<file path="src/rtl/rb_pkg.sv">
// Shared constants and helpers for the register bank and its read ports.
// Address validity lives here so storage and read ports apply the same rule.
package rb_pkg;

   localparam int unsigned RB_DATA_WIDTH = 32;
   localparam int unsigned RB_NUM_REGS   = 16;

   // Invalid addresses are out of range, or R0 when it is hardwired to zero.
   function automatic logic addr_valid(input int unsigned addr,
                                       input int unsigned num_regs,
                                       input logic        zero_reg);
      return (addr < num_regs) && !(zero_reg && (addr == 0));
   endfunction

endpackage

</file>
<file path="src/rtl/register_bank_rdport.sv">
// One read port of the register bank: write bypass, invalid-address masking
// and an optional output register.
module register_bank_rdport
   import rb_pkg::*;
#(
   parameter int unsigned DATA_WIDTH = RB_DATA_WIDTH,
   parameter int unsigned NUM_REGS   = RB_NUM_REGS,
   parameter int unsigned ADDR_WIDTH = $clog2(NUM_REGS),
   parameter int unsigned ZERO_REG   = 1,
   parameter int unsigned BYPASS     = 1,
   parameter int unsigned READ_REG   = 0
) (
   input  logic                  clock,
   input  logic                  clear_n,
   input  logic                  flush,
   input  logic [ADDR_WIDTH-1:0] rd_addr,
   input  logic [DATA_WIDTH-1:0] stored_data,
   input  logic                  stored_pend,
   input  logic                  wr_en,
   input  logic [ADDR_WIDTH-1:0] wr_addr,
   input  logic [DATA_WIDTH-1:0] wr_data,
   input  logic                  lock_en,
   input  logic [ADDR_WIDTH-1:0] lock_addr,
   output logic [DATA_WIDTH-1:0] rd_data,
   output logic                  rd_pend
);

   logic                  addr_ok;
   logic                  wr_hit;
   logic                  lock_hit;
   logic [DATA_WIDTH-1:0] val_data;
   logic                  val_pend;

   always_comb begin
      addr_ok  = addr_valid(32'(rd_addr), NUM_REGS, ZERO_REG != 0);
      wr_hit   = (BYPASS != 0) && !flush && wr_en && (wr_addr == rd_addr);
      lock_hit = lock_en && (lock_addr == rd_addr);
      // NOTE: every always_comb output gets a default first, so no path can infer a latch.
      val_data = '0;
      val_pend = 1'b0;
      // Gating on clear_n keeps a bypassed write from showing while reset is held.
      if (clear_n && addr_ok) begin
         if (wr_hit) begin
            val_data = wr_data;
            val_pend = lock_hit;
         end else begin
            val_data = stored_data;
            val_pend = stored_pend;
         end
      end
   end

   if (READ_REG != 0) begin : g_registered
      logic [DATA_WIDTH-1:0] data_q, data_d;
      logic                  pend_q, pend_d;

      always_comb begin
         data_d = flush ? '0   : val_data;
         pend_d = flush ? 1'b0 : val_pend;
      end

      always_ff @(posedge clock or negedge clear_n) begin
         if (!clear_n) begin
            data_q <= '0;
            pend_q <= 1'b0;
         end else begin
            data_q <= data_d;
            pend_q <= pend_d;
         end
      end

      assign rd_data = data_q;
      assign rd_pend = pend_q;
   end else begin : g_combinational
      logic unused_clock;
      assign unused_clock = clock;
      assign rd_data      = val_data;
      assign rd_pend      = val_pend;
   end

endmodule

</file>
<file path="src/rtl/register_bank.sv">
// Multi-register file with two read ports, one write port and a per-register
// pending bit that tracks outstanding results between decode and writeback.
module register_bank
   import rb_pkg::*;
#(
   parameter int unsigned DATA_WIDTH = RB_DATA_WIDTH,
   parameter int unsigned NUM_REGS   = RB_NUM_REGS,
   parameter int unsigned ADDR_WIDTH = $clog2(NUM_REGS),
   parameter int unsigned ZERO_REG   = 1,
   parameter int unsigned BYPASS     = 1,
   parameter int unsigned READ_REG   = 0
) (
   input  logic                  clock,
   input  logic                  clear_n,
   input  logic                  flush,
   input  logic                  wr_en,
   input  logic [ADDR_WIDTH-1:0] wr_addr,
   input  logic [DATA_WIDTH-1:0] wr_data,
   input  logic                  lock_en,
   input  logic [ADDR_WIDTH-1:0] lock_addr,
   input  logic [ADDR_WIDTH-1:0] rd_a_addr,
   output logic [DATA_WIDTH-1:0] rd_a_data,
   output logic                  rd_a_pend,
   input  logic [ADDR_WIDTH-1:0] rd_b_addr,
   output logic [DATA_WIDTH-1:0] rd_b_data,
   output logic                  rd_b_pend,
   output logic                  any_pend
);

   logic [DATA_WIDTH-1:0] regs_q [NUM_REGS];
   logic [DATA_WIDTH-1:0] regs_d [NUM_REGS];
   logic [NUM_REGS-1:0]   pend_q, pend_d;
   logic                  wr_ok;
   logic                  lock_ok;

   always_comb begin
      regs_d  = regs_q;
      pend_d  = pend_q;
      wr_ok   = wr_en   && addr_valid(32'(wr_addr),   NUM_REGS, ZERO_REG != 0);
      lock_ok = lock_en && addr_valid(32'(lock_addr), NUM_REGS, ZERO_REG != 0);
      if (flush) begin
         for (int i = 0; i < int'(NUM_REGS); i++) regs_d[i] = '0;
         pend_d = '0;
      end else begin
         if (wr_ok) begin
            regs_d[wr_addr] = wr_data;
            pend_d[wr_addr] = 1'b0;
         end
         // Applied after the write so a same-cycle producer re-arms the pending bit.
         if (lock_ok) pend_d[lock_addr] = 1'b1;
      end
   end

   // NOTE: the storage is a flop array cleared by reset, because every register must read 0
   // immediately after clear_n; a RAM macro could not provide that.
   always_ff @(posedge clock or negedge clear_n) begin
      if (!clear_n) begin
         for (int i = 0; i < int'(NUM_REGS); i++) regs_q[i] <= '0;
         pend_q <= '0;
      end else begin
         // NOTE: state updates use non-blocking assignment so every flop samples pre-edge values.
         regs_q <= regs_d;
         pend_q <= pend_d;
      end
   end

   assign any_pend = |pend_q;

   register_bank_rdport #(
      .DATA_WIDTH (DATA_WIDTH),
      .NUM_REGS   (NUM_REGS),
      .ADDR_WIDTH (ADDR_WIDTH),
      .ZERO_REG   (ZERO_REG),
      .BYPASS     (BYPASS),
      .READ_REG   (READ_REG)
   ) u_rd_a (
      .clock       (clock),
      .clear_n     (clear_n),
      .flush       (flush),
      .rd_addr     (rd_a_addr),
      .stored_data (regs_q[rd_a_addr]),
      .stored_pend (pend_q[rd_a_addr]),
      .wr_en       (wr_en),
      .wr_addr     (wr_addr),
      .wr_data     (wr_data),
      .lock_en     (lock_en),
      .lock_addr   (lock_addr),
      .rd_data     (rd_a_data),
      .rd_pend     (rd_a_pend)
   );

   register_bank_rdport #(
      .DATA_WIDTH (DATA_WIDTH),
      .NUM_REGS   (NUM_REGS),
      .ADDR_WIDTH (ADDR_WIDTH),
      .ZERO_REG   (ZERO_REG),
      .BYPASS     (BYPASS),
      .READ_REG   (READ_REG)
   ) u_rd_b (
      .clock       (clock),
      .clear_n     (clear_n),
      .flush       (flush),
      .rd_addr     (rd_b_addr),
      .stored_data (regs_q[rd_b_addr]),
      .stored_pend (pend_q[rd_b_addr]),
      .wr_en       (wr_en),
      .wr_addr     (wr_addr),
      .wr_data     (wr_data),
      .lock_en     (lock_en),
      .lock_addr   (lock_addr),
      .rd_data     (rd_b_data),
      .rd_pend     (rd_b_pend)
   );

endmodule

</file>
<file path="config.mk">
export PLATFORM = asap7
export DESIGN_NAME = register_bank
export DESIGN_NICKNAME = d
export VERILOG_FILES = /design/src/rtl/rb_pkg.sv /design/src/rtl/register_bank_rdport.sv /design/src/rtl/register_bank.sv
export SDC_FILE = /design/constraint.sdc
export NUM_CORES = 1
export LEC_CHECK = 0
export BUFFER_PORTS_ARGS = -buffer_cell BUFx2_ASAP7_75t_R
export CAP_MARGIN = 20
export CORE_ASPECT_RATIO = 1.5
export CORE_UTILIZATION = 40
export CORNER = TC
export CTS_BUF_LIST = BUFx4_ASAP7_75t_R BUFx8_ASAP7_75t_R
export DETAILED_ROUTE_END_ITERATION = 6
export SLEW_MARGIN = 10
export SYNTH_ARGS = -nofsm -noshare
export SYNTH_HDL_FRONTEND = slang
export SYNTH_HIERARCHICAL = 1
export SYNTH_MINIMUM_KEEP_SIZE = 0
export SYNTH_SLANG_ARGS = --single-unit
</file>
<file path="constraint.sdc">
# times in ps, capacitances in fF
create_clock -name clock -period 280 [get_ports clock]
set_input_delay 42 -clock clock [delete_from_list [all_inputs] [get_ports clock]]
set_output_delay 42 -clock clock [all_outputs]
set_load 2 [all_outputs]
</file>
==> results of run 1 <==
flip-flops by register name, indices dropped and copies added, names as in the netlist:
| register | cells |
|---|---|
| pend_q | 16 |
| regs_q | 512 |
cells in the final DEF (no fill, tap or decap), drive strengths merged:
cell type,synthesis,layout
TIEHI,1,528
AND3,77,77
OR4,7,7
AO32,15,15
OR3,4,4
BUF,428,938
XNOR2,16,16
OR2,5,5
NAND3,5,5
NAND2,1015,1015
DFFASRHQN,528,528
OA21,132,132
NOR2,33,33
OA211,1008,1008
AND4,2,2
AND5,4,4
OA33,132,132
INV,287,301
OR5,5,5
AND2,71,71
metal layers:
layer	share of wire	vias to the layer above	GRT usage	routed length (µm)
M7	0	-	0	0
M6	0.00093	0	0	15
M5	0.024	11	0.0245	388
M4	0.12	326	0.0317	1960
M3	0.52	3236	0.282	8310
M2	0.34	24900	0.291	5400
M1	-	15000	-	-
kinds of logic (layout without fill, tap and decap cells):
| group | after synthesis | after routing | synth area share |
|---|---|---|---|
| buffers and inverters | 715 | 1239 | 0.104 |
| AOI/OAI and AO/OA | 1287 | 1287 | 0.294 |
| other | 1 | 528 | 0.0000846 |
| xor gates and xnor gates | 16 | 16 | 0.00519 |
| DFF | 528 | 528 | 0.387 |
| and+or+nand+nor | 1228 | 1228 | 0.209 |
worst max path at each step:
stage                       startpoint            end  slack [ps]  depth (start not counted)
after detailed placement  rd_b_addr[1]  rd_b_data[24]         -81                         10
after floorplan           rd_a_addr[1]   rd_a_data[1]          -9                          9
after global routing        regs_q[32]   rd_b_data[0]        -120                          7
after CTS                   regs_q[32]   rd_b_data[0]        -116                          7
after global placement    rd_b_addr[1]  rd_b_data[17]         -82                         10
final                      regs_q[292]   rd_b_data[4]        -107                          7
where the power goes:
part	switching (µW)	total, µW	internal [µW]
Combinational	647	1240	596
Sequential	45.1	1360	1320
Clock	861	2010	1150
Total	1550	4620	3060
per-stage QoR:
step | cell area, µm² | total power [µW] | util | std cells | TNS (ps)
after floorplan | 541 | 2240 | - | 4302 | -612
after detailed placement | 591 | 2560 | 0.460 | 5044 | -5955
after global placement | 591 | 2560 | 0.460 | 5044 | -5691
after global routing | 619 | 4750 | 0.483 | 5232 | -7604
after CTS | 616 | 4610 | 0.480 | 5208 | -7332
final | 619 | 4620 | 0.483 | 5232 | -6648
worst max-delay path: cells and delay by family (launching register included):
kind,cells,cell delay (ps)
simple gates,2,35
buf+inv,1,18
flops,1,74
compound gates,4,121
cell type report:
type                       count  area, µm²
fill                        6642        663
timing repair buffer         837       89.3
tap                          406       11.8
sequential                   528        200
clock inverter                14      0.846
tie                          528       23.1
multi-input combinational   2531        264
inverter                     287       12.7
clock buffer                 101       16.7
repair_timing:
item,in CTS,in global routing
hold buffers,34,1
gates cloned,0,0
setup buffers,16,24
hold endpoints to repair,409,6
setup endpoints to repair,67,67
resized for setup,123,14
pin swaps,140,102
==> results.json, run 1 <==
{
  "fp-row-count": 162,
  "slowest_delay_ps": 74,
  "slew_headroom": -0.163,
  "yosysWarnings": 34,
  "dp.final_hpwl_um": 10900,
  "fin_ws_ps": -107,
  "critical_path_class": "reg2out",
  "cts_sinks": 528,
  "tightest_slew_ps": 372,
  "synth.avg_cell_area_um2": 0.137,
  "cts_tree": "built",
  "area_growth_pct": 19.7,
  "wire_per_inst_um": 3.07,
  "numCtsBuffers": 66,
  "hold_violations": 0,
  "die_w_um": 31.4,
  "synthTopCellsByArea": "DFFASRHQNx1 39%, OA211x2 23%, NAND2x1 17%",
  "viasPerCell": 8.31,
  "clockBufferDepth": 3,
  "clock-skew-final_ps": 0,
  "required_ps": 238,
  "cp_max_fo": 3,
  "synth_most_common_cell": "NAND2x1",
  "setup_viol": 67,
  "ir_worst_vdd_v": 0.00321,
  "ff2ff_path_depth": 5,
  "crit_path_end_kind": "output pin",
  "hold_path_class": "in2async",
  "cap_violations": 0,
  "path_clk_slew_ps": 17,
  "synth-seq-cells": 528,
  "synth_top_area_frac": 0.387,
  "cp.arrival_ps": 345,
  "finalCritPeriodShare": 1.38,
  "num_vias": 43500,
  "r2r_end": "regs_q[36]",
  "grt_max_degree": 120,
  "rsz0062_at_grt": "yes",
  "drc_errors": 0,
  "synth_cell_types": 30,
  "synth_common_cells": "1014 x NAND2x1, 1008 x OA211x2, 528 x DFFASRHQNx1",
  "p_leak_uw": 0.537,
  "ys_seq_area_frac": 0.387,
  "ios": 120,
  "start_util": 0.403,
  "globalRouteOverflowTotal": 0,
  "cpMostUsedCell": "OA21x2",
  "start_kind": "flip-flop",
  "firstDrtPassIters": 7,
  "crit_chain": "NAND2x1 > OA211x2 > OA33x2 > AND2x2 > OA21x2 > OA21x2 > BUFx6f",
  "period_minus_slack_ps": 387,
  "violations": "max-slew violations, negative setup slack",
  "grt_usage": 0.130,
  "root_buffer": "BUFx8",
  "die_h_um": 46.0,
  "syn_inst": 3775,
  "drt-initial-drc-count": 1281,
  "core_mm2": 0.00128,
  "detail_route.wirelength_um": 16100,
  "drive_gt1_frac": 0.482,
  "port_buffers": 119,
  "r2r-start": "regs_q[36]",
  "die_area_mm2": 0.00144,
  "final_max_slew_viol_count": 48,
  "critical_path.slowest_cell": "DFFASRHQNx1",
  "rrSetupSlack_ps": 98,
  "synth_area_um2": 517,
  "grt_pass1_wl_um": 23000,
  "antenna_cells": 0,
  "outcome": "finished, violations left",
  "cts_max_level": 3,
  "synth_area_leader_cell": "DFFASRHQNx1",
  "grt_pass1_vias": 36900,
  "gp_congestion": 0.595,
  "hold_slack_ps": 7.62,
  "power_density_mw_per_mm2": 7460,
  "fin_nets": 4832,
  "fmax_mhz": 2580,
  "synth_async_sr_flop_share": 1.00,
  "synthFlopType": "DFFASRHQNx1",
  "ant_nets": 0,
  "insertion_delay_ps": 94,
  "place_ws_ps": -80.8
}
Power figures use the tool's default switching activity.
==> inputs of run 2 (changes only) <==
--- a/config.mk
+++ b/config.mk
@@ -8,10 +8,10 @@
 export BUFFER_PORTS_ARGS = -buffer_cell BUFx2_ASAP7_75t_R
 export CAP_MARGIN = 20
 export CORE_ASPECT_RATIO = 1.5
-export CORE_UTILIZATION = 40
+export CORE_UTILIZATION = 51
 export CORNER = TC
-export CTS_BUF_LIST = BUFx4_ASAP7_75t_R BUFx8_ASAP7_75t_R
 export DETAILED_ROUTE_END_ITERATION = 6
+export PLACE_DENSITY = 0.72
 export SLEW_MARGIN = 10
 export SYNTH_ARGS = -nofsm -noshare
 export SYNTH_HDL_FRONTEND = slang
==> run 2 against run 1 <==
Effect of this change:
- the run ends with negative setup slack unresolved
- flip-flop and latch count stayed put
- highest routed layer is now M7
- critical path type unchanged
- core utilization is 12 points higher
- final cell count is 3.2% lower
- critical endpoint is now rd_a_data[31]
- maximum frequency is 4.7% lower
==> results.json, run 2 (synthesis results as in run 1) <==
{
  "outcome": "finished, violations left",
  "violations": "negative setup slack",
  "r2r-start": "regs_q[302]",
  "slowest_delay_ps": 77,
  "drt-initial-drc-count": 1652,
  "globalRouteOverflowTotal": 0,
  "viasPerCell": 8.45,
  "drive_gt1_frac": 0.468,
  "start_util": 0.512,
  "finalSetupTns_ps": -7491,
  "cts_tree": "built",
  "crit_path_end_kind": "output pin",
  "insertion_delay_ps": 106,
  "top_register": "regs_q",
  "power_density_mw_per_mm2": 6920,
  "grt_max_degree": 144,
  "cpMostUsedCell": "OA21x2",
  "num_vias": 42800,
  "finalCritPeriodShare": 1.45,
  "drc_errors": 0,
  "setup_viol": 67,
  "path_clk_slew_ps": 21,
  "die_area_mm2": 0.00115,
  "utilization": 0.598,
  "largest_reg_flops": 512,
  "p_leak_uw": 0.512,
  "root_buffer": "BUFx8",
  "ant_nets": 0,
  "grt_pass1_wl_um": 21300,
  "cap_violations": 0,
  "ff2ff_path_depth": 5,
  "worstHoldPathCells": 4,
  "fin_nets": 4734,
  "die_h_um": 41.0,
  "top_regs": "regs_q (512), pend_q (16)",
  "power_frac_seq": 0.325,
  "die_w_um": 28.0,
  "core_mm2": 0.00101,
  "detail_route.wirelength_um": 14700,
  "cp_num_buf_inv": 1,
  "ir_worst_vdd_v": 0.00634,
  "crit_path_end": "rd_a_data[31]",
  "clkPwrFrac": 0.384,
  "start_kind": "flip-flop",
  "final_max_slew_viol_count": 0,
  "crit_start": "regs_q[319]",
  "rsz0062_at_grt": "yes",
  "port_buffers": 119,
  "fin_ws_ps": -127,
  "area_growth_pct": 16.7,
  "p_int_uw": 2700,
  "cts_max_level": 1,
  "power_frac_comb": 0.291,
  "cp.depth": 7,
  "tightest_slew_ps": 271,
  "firstDrtPassIters": 5,
  "gp_congestion": 0.615,
  "critical_path_class": "reg2out",
  "clockBufferDepth": 3,
  "ios": 120,
  "hold_violations": 0,
  "layout_common_cells": "1011 x NAND2x1, 1008 x OA211x2, 528 x DFFASRHQNx1, 528 x TIEHIx1, 467 x BUFx3",
  "cp_top_family": "compound AO/OA/AOI/OAI gates",
  "switching_power_uw": 1480,
  "r2r_end": "regs_q[302]",
  "rrSetupSlack_ps": 92,
  "fp-row-count": 144,
  "numCtsBuffers": 28,
  "cp.arrival_ps": 365,
  "cp_max_fo": 3,
  "mostFrequentLayoutCell": "NAND2x1",
  "dp.final_hpwl_um": 9780,
  "critical_path.slowest_cell": "DFFASRHQNx1",
  "slew_headroom": 0.152,
  "antenna_cells": 0,
  "fillers": 5185,
  "switching_share": 0.355,
  "required_ps": 238,
  "fmax_mhz": 2460,
  "grt_usage": 0.148,
  "cts_sinks": 528,
  "crit_chain": "NAND2x1 > OA211x2 > OA33x2 > AND2x2 > OA21x2 > OA21x2 > BUFx6f",
  "clock-skew-final_ps": 0,
  "period_minus_slack_ps": 407,
  "grt_pass1_vias": 36400,
  "wire_per_inst_um": 2.89,
  "hold_path_class": "in2reg"
}
-- run 2: changes by cell type in the layout (fill, tap and decap cells not counted) --
cell / change
INVx3: +1
CKINVDCx11: +1
AND2x2: -5
AND2x4: +5
INVx2: -12
INVx4: +2
BUFx2: +18
BUFx10: +6
BUFx8: -78
BUFx16f: +25
BUFx6f: -40
BUFx24: -3
BUFx3: -31
BUFx4: -13
-- run 2: how the worst min path moves through the flow --
stage | startpoint | end | slack [ps]
floorplan | clear_n | pend_q[0] | 21
global placement | regs_q[482] | regs_q[482] | 55
detailed placement | regs_q[482] | regs_q[482] | 56
CTS | flush | regs_q[485] | 0.09
global route | wr_data[5] | regs_q[69] | 0.5
finish | flush | regs_q[485] | 6
-- run 2: routing by layer --
layer / wire length [µm] / track usage
M2: 4370 / 0.340
M3: 7630 / 0.325
M4: 2320 / 0.0293
M5: 307 / 0.0205
M6: 14 / 0.000540
M7: 3 / 0.000339
-- run 2: repair_timing --
item,in CTS,in global routing
pin swaps,153,54
setup endpoints to repair,67,67
setup buffers,27,16
gates resized for setup,109,26
endpoints found under the hold margin,694,3
hold buffers,44,1
-- run 2: power groups by stage --
stage	clock (µW)	combinational, µW	sequential [µW]
global placement	0	1130	1390
global route	1660	1260	1360
floorplan	0	846	1390
finish	1600	1220	1360
detailed placement	0	1130	1390
CTS	1600	1190	1360
-- run 2: through the flow --
stage | total power, µW | area (µm²) | hold slack, ps | worst slack [ps] | instances
2_1_floorplan | 2240 | 541 | 20.8 | -9.38 | 4302
3_3_place_gp | 2520 | 580 | 55.0 | -77.5 | 4923
3_5_place_dp | 2530 | 580 | 55.8 | -78.4 | 4923
4_1_cts | 4150 | 600 | 0.0941 | -129 | 5045
5_1_grt | 4270 | 604 | 0.475 | -137 | 5063
6_report | 4180 | 604 | 6.41 | -127 | 5063
-- run 2: tightest hold or removal path, cell delays in order --
cell	delay, ps
BUFx2	20
BUFx2	22
BUFx3	27
NOR2x1	13
-- run 2: cell type report --
cell class / count / area, µm² / share of cell area
multi-input combinational: 2531 / 265 / 0.438
sequential: 528 / 200 / 0.332
timing repair buffer: 777 / 81.0 / 0.134
tie: 528 / 23.1 / 0.0383
inverter: 287 / 12.7 / 0.0211
clock buffer: 45 / 10.8 / 0.0178
tap: 361 / 10.5 / 0.0174
clock inverter: 6 / 0.773 / 0.00128
==> inputs of run 3 (changes only) <==
--- a/config.mk
+++ b/config.mk
@@ -11,7 +11,7 @@
 export CORE_UTILIZATION = 51
 export CORNER = TC
 export DETAILED_ROUTE_END_ITERATION = 6
-export PLACE_DENSITY = 0.72
+export PLACE_DENSITY = 0.69
 export SLEW_MARGIN = 10
 export SYNTH_ARGS = -nofsm -noshare
 export SYNTH_HDL_FRONTEND = slang
==> run 3 against run 2 <==
Effect of this change:
- the flow still finishes with violations (negative setup slack)
- sequential share of layout area is 0.33 points lower
- count of clock-buffer cells in the layout is 2 lower
- die area stayed put
- clock power rose by 6%
- power rose by 2.9%
- non-clock buffer count increased by 43
- core utilization rose by 0.60 points
- first-iteration DRC count fell by 12%
- final cell count up 0.91%
==> results.json, run 3 (synthesis results as in run 1) <==
{
  "period_minus_slack_ps": 402,
  "critical_path.slowest_cell": "DFFASRHQNx1",
  "cts_sinks": 528,
  "crit_chain": "NAND2x1 > OA211x2 > OA33x2 > AND2x4 > OA21x2 > OA21x2 > BUFx3",
  "fmax_mhz": 2490,
  "grt_usage": 0.148,
  "layout_common_cells": "1011 x NAND2x1, 1008 x OA211x2, 528 x DFFASRHQNx1, 528 x TIEHIx1, 498 x BUFx3",
  "path_clk_slew_ps": 19,
  "top_regs": "regs_q (512), pend_q (16)",
  "cts_max_level": 1,
  "r2r-start": "regs_q[4]",
  "antenna_cells": 0,
  "hold_path_class": "in2reg",
  "die_area_mm2": 0.00115,
  "start_kind": "flip-flop",
  "detail_route.wirelength_um": 14700,
  "crit_path_end_kind": "output pin",
  "wire_per_inst_um": 2.88,
  "p_leak_uw": 0.521,
  "num_vias": 42900,
  "root_buffer": "BUFx8",
  "cp_top_family": "compound AO/OA/AOI/OAI gates",
  "slew_headroom": 0.177,
  "tightest_slew_ps": 263,
  "fin_ws_ps": -122,
  "core_mm2": 0.00101,
  "dp.final_hpwl_um": 10200,
  "area_growth_pct": 17.9,
  "power_density_mw_per_mm2": 7050,
  "largest_reg_flops": 512,
  "critical_path_class": "reg2out",
  "clockBufferDepth": 3,
  "die_w_um": 28.0,
  "ant_nets": 0,
  "firstDrtPassIters": 4,
  "cap_violations": 0,
  "port_buffers": 119,
  "ios": 120,
  "slowest_delay_ps": 70,
  "start_util": 0.512,
  "dp.cells": 4955,
  "finalNonFillerCells": 5109,
  "hold_slack_ps": 6.46,
  "cp.arrival_ps": 360,
  "viasPerCell": 8.39,
  "finalCritPeriodShare": 1.44,
  "grt_pass1_wl_um": 21400,
  "fillers": 5326,
  "grt_pass1_vias": 36300,
  "hold_violations": 0,
  "fp-row-count": 144,
  "mostFrequentLayoutCell": "NAND2x1",
  "globalRouteOverflowTotal": 0,
  "numCtsBuffers": 29,
  "final_max_slew_viol_count": 0,
  "fin_nets": 4778,
  "required_ps": 238,
  "top_register": "regs_q",
  "cpMostUsedCell": "OA21x2",
  "clock-skew-final_ps": 0,
  "grt_max_degree": 150,
  "cts_tree": "built",
  "drt-initial-drc-count": 1457,
  "outcome": "finished, violations left",
  "drive_gt1_frac": 0.473,
  "die_h_um": 41.0,
  "violations": "negative setup slack",
  "drc_errors": 0,
  "ir_worst_vdd_v": 0.00638,
  "place_ws_ps": -75.9,
  "crit_start": "regs_q[297]",
  "gp_congestion": 0.608,
  "insertion_delay_ps": 106,
  "cp_num_buf_inv": 1,
  "setup_viol": 67,
  "rsz0062_at_grt": "yes",
  "hold_start": "lock_addr[2]",
  "cp_max_fo": 3
}
## run 3: cell types whose count changed in the layout (fill, tap and decap cells not counted), moves of 5 or more
| cell | change |
|---|---|
| AND2x4 | +11 |
| BUFx8 | -5 |
| BUFx2 | -8 |
| BUFx3 | +31 |
| AND2x2 | -11 |
| BUFx10 | +8 |
| BUFx6f | +14 |
## run 3: cell type report
class                      instances  area [µm²]  share of cell area
multi-input combinational       2531         265               0.435
timing repair buffer             820        85.6               0.140
tie                              528        23.1              0.0379
clock buffer                      43        11.4              0.0187
tap                              361        10.5              0.0173
sequential                       528         200               0.328
inverter                         287        12.7              0.0208
clock inverter                    11       0.991             0.00163
## run 3: per-stage QoR
stage | TNS, ps | utilization | cell area, µm² | power, µW
after floorplan | -612 | - | 541 | 2240
after global placement | -5652 | 0.577 | 582 | 2530
after detailed placement | -6054 | 0.577 | 582 | 2530
after CTS | -7845 | 0.599 | 605 | 4270
after global routing | -8204 | 0.604 | 610 | 4400
final | -7485 | 0.604 | 610 | 4300
## run 3: path summary, 6_finish.rpt
kind / to / depth (start not counted) / slack, ps
worst max-delay path: rd_b_data[9] / 7 / -122
max in group asynchronous: regs_q[344] / 7 / 79
worst min register to register: regs_q[486] / 1 / 59
min in group asynchronous: regs_q[191] / 4 / 8
worst min-delay path: pend_q[3] / 4 / 6
worst max register to register: regs_q[4] / 5 / 91
## run 3: report_power, final
| group | internal [µW] | total [µW] | switching (µW) |
|---|---|---|---|
| Combinational | 600 | 1240 | 641 |
| Sequential | 1310 | 1360 | 44.9 |
| Clock | 875 | 1700 | 827 |
## run 3: routing by layer
layer | GRT usage | up-vias | routed length (µm)
M7 | 0 | - | 0
M3 | 0.331 | 3522 | 7760
M6 | 0 | 2 | 2
M1 | - | 14800 | -
M2 | 0.335 | 24300 | 4590
M4 | 0.0247 | 257 | 2010
M5 | 0.0260 | 4 | 382
## run 3: worst reg2reg max path, stage delays in order, from the launching register on
cell and delay [ps]:
DFFASRHQNx1 75, BUFx3 28, BUFx3 17, BUFx3 17, NAND2x1 10, OA211x2 28
## run 3: what timing repair did
| item | in CTS | in global routing |
|---|---|---|
| hold buffers | 41 | 2 |
| setup buffers | 36 | 18 |
| resized for setup | 124 | 27 |
| pin swaps | 169 | 110 |
| setup endpoints to repair | 67 | 67 |
| endpoints found under the hold margin | 543 | 32 |
